**src/rtl/uart_tx.sv**
```systemverilog
// uart_tx: UART transmitter with start bit, 8 data bits (LSB first), optional parity and 1 or 2 stop bits
module uart_tx #(
  parameter int CLKS_PER_BIT = 16
) (
  input  logic       clk,
  input  logic       rst,
  input  logic [7:0] in,
  input  logic       valid_in,
  output logic       ready_in,
  input  logic       c_valid,
  input  logic [3:0] c_addr,
  input  logic [7:0] c_data,
  output logic       c_ready,
  output logic       out,
  output logic       busy,
  output logic       done
);
  typedef enum logic [2:0] {IDLE, START, DATA, PARITY, STOP} state_t;
  localparam logic [11:0] RELOAD = 12'(CLKS_PER_BIT - 1);
  state_t state, nxt;
  logic [11:0] cnt;
  logic [2:0] idx;
  logic [7:0] data;
  logic par_bit, par_en, two_stop, cfg_stop2;
  logic [1:0] cfg_par, eff_par;
  logic eff_stop2, tick, acc, cfg_wr;
  assign tick = cnt == 12'd0;
  assign acc = valid_in && ready_in;
  assign cfg_wr = c_valid && c_ready;
  // a config write in the accepting cycle must shape the frame being accepted
  assign eff_par = (cfg_wr && c_addr == 4'b0101) ? c_data[1:0] : cfg_par;
  assign eff_stop2 = (cfg_wr && c_addr == 4'b0110) ? c_data[0] : cfg_stop2;
  // state register
  always_ff @(posedge clk) begin
    if (rst) state <= IDLE;
    else state <= nxt;
  end
  // next-state logic
  always_comb begin
    nxt = state;
    case (state)
      IDLE:    nxt = acc ? START : IDLE;
      START:   nxt = tick ? DATA : START;
      DATA:    nxt = (tick && idx == 3'd7) ? (par_en ? PARITY : STOP) : DATA;
      PARITY:  nxt = tick ? STOP : PARITY;
      STOP:    nxt = (tick && idx == {2'b00, two_stop}) ? IDLE : STOP;
      default: nxt = IDLE;
    endcase
  end
  // outputs decoded from the current state
  always_comb begin
    out = state == START ? 1'b0 : state == DATA ? data[idx] : state == PARITY ? par_bit : 1'b1;
    busy = state != IDLE;
    ready_in = state == IDLE && !rst;
    c_ready = state == IDLE && !rst;
  end
  // bit timer and bit index; index restarts at every state change
  always_ff @(posedge clk) begin
    if (rst) begin
      cnt <= RELOAD;
      idx <= 3'd0;
      done <= 1'b0;
    end else begin
      cnt <= (state == IDLE || tick) ? RELOAD : cnt - 12'd1;
      idx <= (state != nxt) ? 3'd0 : tick ? idx + 3'd1 : idx;
      done <= state == STOP && nxt == IDLE;
    end
  end
  // latch byte and freeze frame format on acceptance
  always_ff @(posedge clk) begin
    if (rst) begin
      data <= 8'd0;
      par_bit <= 1'b0;
      par_en <= 1'b0;
      two_stop <= 1'b0;
    end else if (acc) begin
      data <= in;
      par_bit <= (^in) ^ (eff_par == 2'b10);
      par_en <= eff_par == 2'b01 || eff_par == 2'b10;
      two_stop <= eff_stop2;
    end
  end
  // configuration registers
  always_ff @(posedge clk) begin
    if (rst) begin
      cfg_par <= 2'b00;
      cfg_stop2 <= 1'b0;
    end else if (cfg_wr) begin
      if (c_addr == 4'b0101) cfg_par <= c_data[1:0];
      if (c_addr == 4'b0110) cfg_stop2 <= c_data[0];
    end
  end
endmodule

```
**config.mk**
```make
export PLATFORM = asap7
export DESIGN_NAME = uart_tx
export DESIGN_NICKNAME = d
export VERILOG_FILES = /design/src/rtl/uart_tx.sv
export SDC_FILE = /design/constraint.sdc
export NUM_CORES = 1
export LEC_CHECK = 0
export BUFFER_PORTS_ARGS = -buffer_cell BUFx2_ASAP7_75t_R
export CAP_MARGIN = 5
export CORE_MARGIN = 2
export CORE_UTILIZATION = 38
export CORNER = WC
export CTS_BUF_LIST = BUFx16f_ASAP7_75t_R
export CTS_CLUSTER_DIAMETER = 8
export CTS_CLUSTER_SIZE = 14
export DETAILED_ROUTE_END_ITERATION = 7
export PLACE_DENSITY = 0.56
export SLEW_MARGIN = 20
export SYNTH_ARGS = -nofsm -noshare
export SYNTH_HDL_FRONTEND = slang
export SYNTH_SLANG_ARGS = --single-unit
```
**constraint.sdc**
```tcl
# times in ps, capacitances in fF
create_clock -name clk -period 763 [get_ports clk]
set_input_delay 152.6 -clock clk [delete_from_list [all_inputs] [get_ports clk]]
set_output_delay 152.6 -clock clk [all_outputs]
set_load 1 [all_outputs]
```
==> flow_metrics.tcl, run 1 <==
set metrics [dict create \
    seq_area_sq_um 9.62 \
    leakage_nw 399 \
    io_buffers 22 \
    grt_use_m4_pct 2.42 \
    dp_hpwl_microns 326 \
    yosysWarnings 1 \
    wl_per_cell_microns 1.49 \
    cts_resized 0 \
    root_buffer "BUFx16f" \
    core_sq_um 66.9 \
    grt_max_degree 16 \
    p_per_area_nw_per_um2 3650 \
    final_layout_size_suffix_gt1_share_pct 42.7 \
    tightest_slew_ps 154 \
    async_flop_share_pct 0 \
    die_y_microns 12.3 \
    die_area_sq_um 152 \
    min_path_cells 1 \
    stdcell_count 278 \
    layout_setup_ws_ps 194 \
    cts_buffers 5 \
    detail_route.first_pass.iterations 3 \
    insertion_delay_ps 55 \
    ir_worst_vdd_mv 1.04 \
    start_util_pct 39.4 \
    synth_commonest_cells "DFFHQNx1, INVx1, XNOR2x2" \
    yosysSeqAreaShare_pct 36.5 \
    p_comb_share_pct 11.9 \
    power_frac_seq_pct 39.6 \
    htreeDepth 2 \
    grt_pass1_vias 1535 \
    synth_top_flop_cell "DFFHQNx1" \
    yosys.area.top_type "DFFHQNx1" \
    critPathKind "register to output pin" \
    ys_ff_latch 33 \
    outcome "finished clean" \
    drtIter0Drc 64 \
    grt.overflow.total 0 \
    yosys.area.top_type_share_pct 36.5 \
    hold_start "cnt[11]$_SDFF_PP0_" \
    use_m2_pct 6.67 \
    place.gp.congestion 0.536 \
    clk_pin_slew_ps 15 \
    clock_power_share_pct 48.5 \
    ff2ff_setup_slack_ps 295 \
    r2r_end "idx[0]$_SDFFE_PP0P_" \
    worstRegToRegCells 6 \
    arrival_ps 417 \
    syn_inst 198 \
    syn2layout_area_growth_pct 16.0 \
    rsz0062_at_grt "no" \
    netlist_top_cells_area "DFFHQNx1, XNOR2x2, OA21x2, OR3x1, OA211x2" \
    power.total_uw 112 \
    cp_cell_sequence "NAND2x1 -> OA211x2 -> OR3x1 -> AO21x1 -> OA21x2 -> BUFx2" \
    fmax_mhz 1760 \
    clock_skew_ps 3.07 \
    min_delay_worst_endpoint "cnt[11]$_SDFF_PP0_" \
    r2r-start "cnt[0]$_SDFF_PP1_" \
    placementRows 30 \
    diodes 0 \
    io_pins 29 \
    top_usage_layer "M2" \
    dp_cells 270 \
    synth_area_sq_um 26.4 \
    setup-violations-final 0 \
    slowest_delay_ps 138 \
    grt_usage_pct 3.48 \
    via_per_inst 5.81 \
    finalMaxSlewViolations 0 \
    internal_power_uw 87.0 \
    p_sw_uw 24.5 \
    critical_path_required_ps 610 \
    slowest_stage "DFFHQNx1" \
    crit_path_end_kind "output pin" \
    yosysMostFrequentCell "DFFHQNx1" \
    grt_pass1_wl_microns 682 \
    crit_buf_inv 1 \
    slew_headroom_pct 51.8 \
    dieWidth_microns 12.3 \
    yosysUniqueCellTypes 30 \
    critPathMaxFanout 12 \
    nets 241 \
    worst_hold_path_type "register to register" \
    fin_crit_sh_pct 74.6 \
    drv_cap 0 \
    netSwitchingFraction_pct 21.9 \
    nFillCells 363 \
    num_vias 1616 \
    multi_input_area_sq_um 14.8 \
    cp_top_family "flip-flops" \
    avgSynthCellArea_sq_um 0.133 \
    synth_fp_nets 222 \
    wirelength_microns 413 \
    tritoncts "done" \
    cts_setup_buffers 0 \
    hold_viol 0 \
    cts-hold-fix-buffers 0 \
    cts_buffer_depth 2 \
    use_m3_pct 6.55 \
    cts_sinks 33 \
    fin_crit_ps 569 \
    worstSetupStartpointType "register" \
    drc 0 \
    ant_nets 0 \
    whs_ps 74.9 \
    dp_slack_ps 225 \
    finalSetupTns_ps 0 \
]
-- layout make-up --
cell class / instances / area share (%)
Timing Repair Buffer: 24 / 5.71
Clock buffer: 5 / 5.24
Tap cell: 60 / 5.71
Sequential cell: 33 / 31.4
Clock inverter: 3 / 0.667
Multi-Input combinational cell: 132 / 48.2
Inverter: 21 / 3.00
-- layer usage --
metal	share of wire [%]	wire, microns
M2	40	165
M3	46	192
M4	9.4	39
M5	3.6	15
M6	0	0
M7	0	0
-- cells by family after synthesis --
logic type / count (synthesis) / share of synthesized area, %
simple gates: 64 / 23.4
compound gates: 45 / 18.5
flops: 33 / 36.5
buf+inv: 33 / 7.57
xor+xnor: 23 / 14.1
-- registers in the layout, indices dropped and copies added (netlist names) --
name	count
done	1
data	8
two_stop	1
state	3
idx	3
cfg_par	2
cfg_stop2	1
par_bit	1
par_en	1
cnt	12
-- power groups by stage --
stage | combinational [mW] | sequential [mW] | clock, mW
2_1_floorplan | 0.0113 | 0.0449 | 0
3_3_place_gp | 0.0134 | 0.0453 | 0
3_5_place_dp | 0.0135 | 0.0453 | 0
4_1_cts | 0.0135 | 0.0443 | 0.0548
5_1_grt | 0.0140 | 0.0444 | 0.0564
6_report | 0.0133 | 0.0443 | 0.0542
-- cells in the final DEF, fill, tap and decap left out, types with 2 or more instances in the layout --
master,count
BUFx2,24
OR2x2,3
AOI21x1,5
AND4x2,4
OR3x1,12
NAND2x1,10
AND5x1,2
XNOR2x2,19
AND3x1,10
DFFHQNx1,33
BUFx16f,5
OAI21x1,7
OA21x2,12
NOR2x1,6
OA211x2,8
AO21x1,10
INVx1,21
XNOR2x1,2
AND2x2,9
XOR2x2,2
INVx3,2
AND4x1,3
-- how the worst max path moves through the flow --
stage,from,to,slack [ps],cells after the start
after detailed placement,rst,idx[1]$_SDFFE_PP0P_,225,7
after floorplan,rst,idx[0]$_SDFFE_PP0P_,305,7
after CTS,idx[0]$_SDFFE_PP0P_,out,188,6
after global placement,rst,idx[2]$_SDFFE_PP0P_,226,7
final,idx[0]$_SDFFE_PP0P_,out,194,6
after global routing,idx[0]$_SDFFE_PP0P_,out,175,6
-- per-stage QoR --
| step | util (%) | cell area, sq um |
|---|---|---|
| floorplan | - | 26.4 |
| global placement | 43.1 | 28.8 |
| detailed placement | 43.1 | 28.8 |
| CTS | 45.8 | 30.6 |
| global route | 45.8 | 30.6 |
| finish | 45.8 | 30.6 |
No activity file was read; power rests on OpenSTA's default activity.
==> run 2, diff against run 1 <==
--- a/config.mk
+++ b/config.mk
@@ -5,6 +5,7 @@
 export SDC_FILE = /design/constraint.sdc
 export NUM_CORES = 1
 export LEC_CHECK = 0
+export ABC_AREA = 1
 export BUFFER_PORTS_ARGS = -buffer_cell BUFx2_ASAP7_75t_R
 export CAP_MARGIN = 5
 export CORE_MARGIN = 2
==> constraint.sdc (replaced) <==
# times in ps, capacitances in fF
create_clock -name clk -period 560 [get_ports clk]
set_input_delay 112 -clock clk [delete_from_list [all_inputs] [get_ports clk]]
set_output_delay 112 -clock clk [all_outputs]
set_load 1 [all_outputs]
==> run 2 against run 1 <==
  * Sequential share of layout area shrank 2.7 points
  * Synthesized cell count grew 21%
  * Via count grew 9.8%
  * First-iteration DRC count grew 22%
  * Setup slack lost 130 ps
  * Cell area grew 9.5%
  * Routed wire length grew 6.5%
  * Largest cell class unchanged
==> flow_metrics.tcl, run 2 <==
set metrics [dict create \
    outcome "finished clean" \
    p_per_area_nw_per_um2 4520 \
    critPathMaxFanout 9 \
    num_vias 1774 \
    final_cell_mix "DFFHQNx1, INVx1, BUFx2, NAND2x1, NOR2x1" \
    die_area_sq_um 165 \
    layout_setup_ws_ps 60.6 \
    top_regs "cnt (12), data (8)" \
    crit_path_end_kind "output pin" \
    netlist_top_cells_area "DFFHQNx1, NAND2x1, NOR2x1, XOR2x2, INVx1" \
    root_buffer "BUFx16f" \
    drtIter0Drc 78 \
    tritoncts "done" \
    wirelength_microns 440 \
    cts_sinks 33 \
    place.gp.congestion 0.519 \
    synth_area_sq_um 29.8 \
    r2r-start "cnt[0]$_SDFF_PP1_" \
    worstSetupStartpointType "register" \
    cts_buffer_depth 2 \
    core_sq_um 75.6 \
    cts_setup_buffers 0 \
    cts_resized 0 \
    critPathKind "register to output pin" \
    arrival_ps 387 \
    nFillCells 406 \
    clock_skew_ps 2.60 \
    dp_slack_ps 94.5 \
    yosys.area.top_type_share_pct 32.3 \
    async_flop_share_pct 0 \
    finalMaxSlewViolations 0 \
    fin_crit_ps 499 \
    final_common_cell "DFFHQNx1" \
    finish.instance_area_sq_um 33.5 \
    via_per_inst 5.58 \
    io_buffers 22 \
    rsz0062_at_grt "no" \
    yosysSeqAreaShare_pct 32.3 \
    fmax_mhz 2000 \
    worst_hold_path_type "primary input to register" \
    ys_ff_latch 33 \
    htreeDepth 2 \
    hold_viol 0 \
    synth_commonest_cells "DFFHQNx1, INVx1, NAND2x1" \
    yosysWarnings 1 \
    whs_ps 94.9 \
    diodes 0 \
    regMostFlops "cnt" \
    grt_pass1_vias 1782 \
    clk_pin_slew_ps 14 \
    critical_path_required_ps 448 \
    leakage_nw 401 \
    slew_headroom_pct 62.5 \
    final_layout_size_suffix_gt1_share_pct 30.7 \
    syn2layout_area_growth_pct 12.6 \
    detail_route.first_pass.iterations 3 \
    die_y_microns 12.8 \
    utilization_pct 44.3 \
    grt_usage_pct 3.53 \
    grt.overflow.total 0 \
    worstRegToRegCells 9 \
    insertion_delay_ps 55 \
    largest_reg_flops 12 \
    yosys.area.top_type "DFFHQNx1" \
    place_area_sq_um 31.7 \
    drv_cap 0 \
    placementRows 32 \
    grt_max_degree 20 \
    io_pins 29 \
    ff2ff_setup_slack_ps 120 \
    fin_crit_sh_pct 89.2 \
    finalSetupTns_ps 0 \
    tightest_slew_ps 120 \
    critPathLaunch "idx[0]$_SDFFE_PP0P_" \
    dp_hpwl_microns 355 \
    ir_worst_vdd_mv 1.82 \
    critPathCapture "out" \
    grt_pass1_wl_microns 776 \
    cts_buffers 5 \
    nets 277 \
    dp_cells 310 \
    synth_top_flop_cell "DFFHQNx1" \
    syn_inst 239 \
    dieWidth_microns 12.8 \
    yosysUniqueCellTypes 29 \
    setup-violations-final 0 \
    power.total_uw 151 \
    avgSynthCellArea_sq_um 0.125 \
    drc 0 \
    wl_per_cell_microns 1.38 \
    stdcell_count 318 \
    start_util_pct 39.4 \
    cts-hold-fix-buffers 0 \
    ant_nets 0 \
    yosysMostFrequentCell "DFFHQNx1" \
    synth_fp_nets 263 \
    r2r_end "idx[0]$_SDFFE_PP0P_" \
]
run 2: per-layer routing:
metal	track usage [%]	part of all wire, %	wire length [microns]
M4	2.21	9.3	41
M6	0	0	0
M3	6.20	45	200
M7	0	0	0
M5	1.13	3.4	15
M2	7.82	42	183
run 2: area by class of cell:
type | count | area, sq um | share of cell area, %
tap | 64 | 1.87 | 5.57
inverter | 35 | 1.59 | 4.74
timing repair buffer | 24 | 1.75 | 5.22
sequential | 33 | 9.62 | 28.7
clock buffer | 5 | 1.60 | 4.78
multi-input combinational | 154 | 16.9 | 50.4
clock inverter | 3 | 0.204 | 0.609
run 2: critical path, stage by stage, from the launching register on:
cell and delay [ps]:
DFFHQNx1 121, INVx2 39, OR3x1 49, AND3x1 24
AO32x1 47, AOI21x1 20, BUFx2 32
run 2: cell families (layout without fill, tap and decap cells):
kind of cell / after synthesis / count (layout) / share of synthesized area, %
compound gates: 46 / 46 / 16.5
xor+xnor: 12 / 12 / 6.52
buf+inv: 52 / 67 / 10.9
flops: 33 / 33 / 32.3
simple gates: 96 / 96 / 33.8
run 2: power breakdown:
group / total, mW / internal, mW / switching [mW]
sequential: 0.0592 / 0.0578 / 0.00128
combinational: 0.0185 / 0.00916 / 0.00909
clock: 0.0736 / 0.0495 / 0.0241
run 2: worst min-delay path by stage:
stage                                      start                    end  slack, ps  cells after the start
after CTS                                  in[2]   data[2]$_SDFFE_PP0P_         94                      2
after global routing                       in[2]   data[2]$_SDFFE_PP0P_         95                      2
after global placement    cfg_stop2$_SDFFE_PP0P_  two_stop$_SDFFE_PP0P_        101                      2
after floorplan           cfg_stop2$_SDFFE_PP0P_  two_stop$_SDFFE_PP0P_         97                      2
final                                      in[2]   data[2]$_SDFFE_PP0P_         95                      2
after detailed placement  cfg_stop2$_SDFFE_PP0P_  two_stop$_SDFFE_PP0P_        101                      2
==> run 3, diff against run 2 <==
--- a/config.mk
+++ b/config.mk
@@ -5,10 +5,10 @@
 export SDC_FILE = /design/constraint.sdc
 export NUM_CORES = 1
 export LEC_CHECK = 0
-export ABC_AREA = 1
+export ABC_AREA = 0
 export BUFFER_PORTS_ARGS = -buffer_cell BUFx2_ASAP7_75t_R
 export CAP_MARGIN = 5
-export CORE_MARGIN = 2
+export CORE_MARGIN = 1
 export CORE_UTILIZATION = 38
 export CORNER = WC
 export CTS_BUF_LIST = BUFx16f_ASAP7_75t_R
==> run 3 against run 2 <==
  * Cell count down 12%
  * Hold slack worse by 19 ps
  * Combinational power hardly changed
  * Routed wire length fell by 8.0%
  * Clock power decreased by 2%
  * Total power decreased by 0.47%
  * Sequential share of layout area up 2.6 points
  * First-iteration DRC count down 68%
  * Non-clock buffer count rose by 2
  * Critical path type unchanged
==> flow_metrics.tcl, run 3 (synthesis gave the netlist of run 1 again) <==
set metrics [dict create \
    rsz0062_at_grt "no" \
    clock_power_share_pct 47.9 \
    critPathKind "register to output pin" \
    worstRegToRegCells 6 \
    p_comb_share_pct 12.1 \
    drc 0 \
    fin_crit_sh_pct 94.8 \
    dieWidth_microns 10.3 \
    num_vias 1654 \
    seq_area_sq_um 9.62 \
    grt_max_degree 16 \
    drv_cap 0 \
    start_util_pct 39.4 \
    regMostFlops "cnt" \
    drtIter0Drc 25 \
    top_regs "cnt (12), data (8)" \
    io_pins 29 \
    placementRows 30 \
    power_frac_seq_pct 40.1 \
    dp_slack_ps 81.7 \
    fin_crit_ps 531 \
    nets 243 \
    outcome "finished clean" \
    internal_power_uw 118 \
    arrival_ps 419 \
    htreeDepth 2 \
    clk_pin_slew_ps 14 \
    critPathMaxFanout 12 \
    io_buffers 22 \
    dp_hpwl_microns 309 \
    netSwitchingFraction_pct 21.4 \
    cts-hold-fix-buffers 0 \
    dr_wl_m4_microns 24 \
    multi_input_area_sq_um 14.8 \
    utilization_pct 45.9 \
    setup-violations-final 0 \
    hold_start "cnt[11]$_SDFF_PP0_" \
    fmax_mhz 1880 \
    final_layout_size_suffix_gt1_share_pct 42.7 \
    cts_buffer_depth 2 \
    syn2layout_area_growth_pct 16.4 \
    m3_length_microns 190 \
    die_area_sq_um 107 \
    die_y_microns 10.3 \
    grt_pass1_vias 1611 \
    hold_viol 0 \
    power.total_uw 151 \
    final_common_cell "DFFHQNx1" \
    core_sq_um 66.9 \
    final_cell_mix "DFFHQNx1, BUFx2, INVx1, XNOR2x2" \
    cts_resized 0 \
    via_per_inst 5.91 \
    cts_sinks 33 \
    cts_setup_buffers 0 \
    leakage_nw 401 \
    place.gp.congestion 0.487 \
    worstSetupStartpointType "register" \
    wl_m2_microns 177 \
    p_per_area_nw_per_um2 4900 \
    wirelength_microns 405 \
    finalSetupTns_ps 0 \
    grt_usage_pct 4.97 \
    slowest_stage "DFFHQNx1" \
    p_sw_uw 32.2 \
    crit_path_end_kind "output pin" \
    insertion_delay_ps 54 \
    min_path_cells 1 \
    root_buffer "BUFx16f" \
    r2r-start "cnt[0]$_SDFF_PP1_" \
    slew_headroom_pct 49.7 \
    cts_buffers 5 \
    slowest_delay_ps 140 \
    largest_reg_flops 12 \
    ir_worst_vdd_mv 1.40 \
    critPathLaunch "idx[0]$_SDFFE_PP0P_" \
    ant_nets 0 \
    worst_hold_path_type "register to register" \
    grt.overflow.total 0 \
    layout_setup_ws_ps 29.1 \
    clock_skew_ps 2.53 \
    wl_per_cell_microns 1.45 \
    tritoncts "done" \
    detail_route.first_pass.iterations 2 \
    tightest_slew_ps 161 \
    diodes 0 \
    nFillCells 354 \
    finalMaxSlewViolations 0 \
    critical_path_required_ps 448 \
    whs_ps 75.6 \
    cp_cell_sequence "NAND2x1 -> OA211x2 -> OR3x1 -> AO21x1 -> OA21x2 -> BUFx2" \
    grt_pass1_wl_microns 695 \
]
==> run 3: cell count changes in the layout (fill, tap and decap cells not counted), sizes merged, moves of 8 or more <==
cell   delta
XNOR2    +18
NOR2     -17
OA21      +8
NAND2    -18
INV      -14
==> run 3: layout make-up <==
cell class | instances | share of cell area [%]
inverter | 21 | 2.99
clock inverter | 3 | 0.522
timing repair buffer | 26 | 6.17
clock buffer | 5 | 5.22
sequential | 33 | 31.3
multi-input combinational | 132 | 48.1
tap | 60 | 5.70
==> run 3: stage by stage <==
| step | instance area [sq um] | std cells |
|---|---|---|
| after floorplan | 26.4 | 198 |
| after global placement | 29.0 | 272 |
| after detailed placement | 29.0 | 272 |
| after CTS | 30.7 | 280 |
| after global routing | 30.7 | 280 |
| final | 30.7 | 280 |
==> run 3: worst paths after layout <==
| check | endpoint | slack [ps] |
|---|---|---|
| setup / recovery | out | 29 |
| setup reg to reg | idx[2]$_SDFFE_PP0P_ | 90 |
| hold reg to reg | cnt[11]$_SDFF_PP0_ | 76 |
| hold / removal | cnt[11]$_SDFF_PP0_ | 76 |
==> run 3: critical path, delay by kind of cell, from the launching register on <==
kind,cells,cell delay [ps]
AOI/OAI and AO/OA,3,123
buffers and inverters,1,30
DFF,1,140
and+or+nand+nor,2,70
==> run 3: power by group through the flow <==
| stage | Combinational [mW] | Sequential, mW | Clock [mW] |
|---|---|---|---|
| 2_1_floorplan | 0.0154 | 0.0612 | 0 |
| 6_report | 0.0182 | 0.0603 | 0.0721 |
| 5_1_grt | 0.0192 | 0.0604 | 0.0749 |
| 4_1_cts | 0.0184 | 0.0603 | 0.0730 |
| 3_5_place_dp | 0.0184 | 0.0616 | 0 |
| 3_3_place_gp | 0.0183 | 0.0616 | 0 |
==> run 3: metal layers <==
metal | share of wire [%] | GRT usage (%)
M6 | 0 | 0
M5 | 3.2 | 1.91
M4 | 5.9 | 2.36
M7 | 0 | 0
M3 | 47 | 9.27
M2 | 44 | 10.8
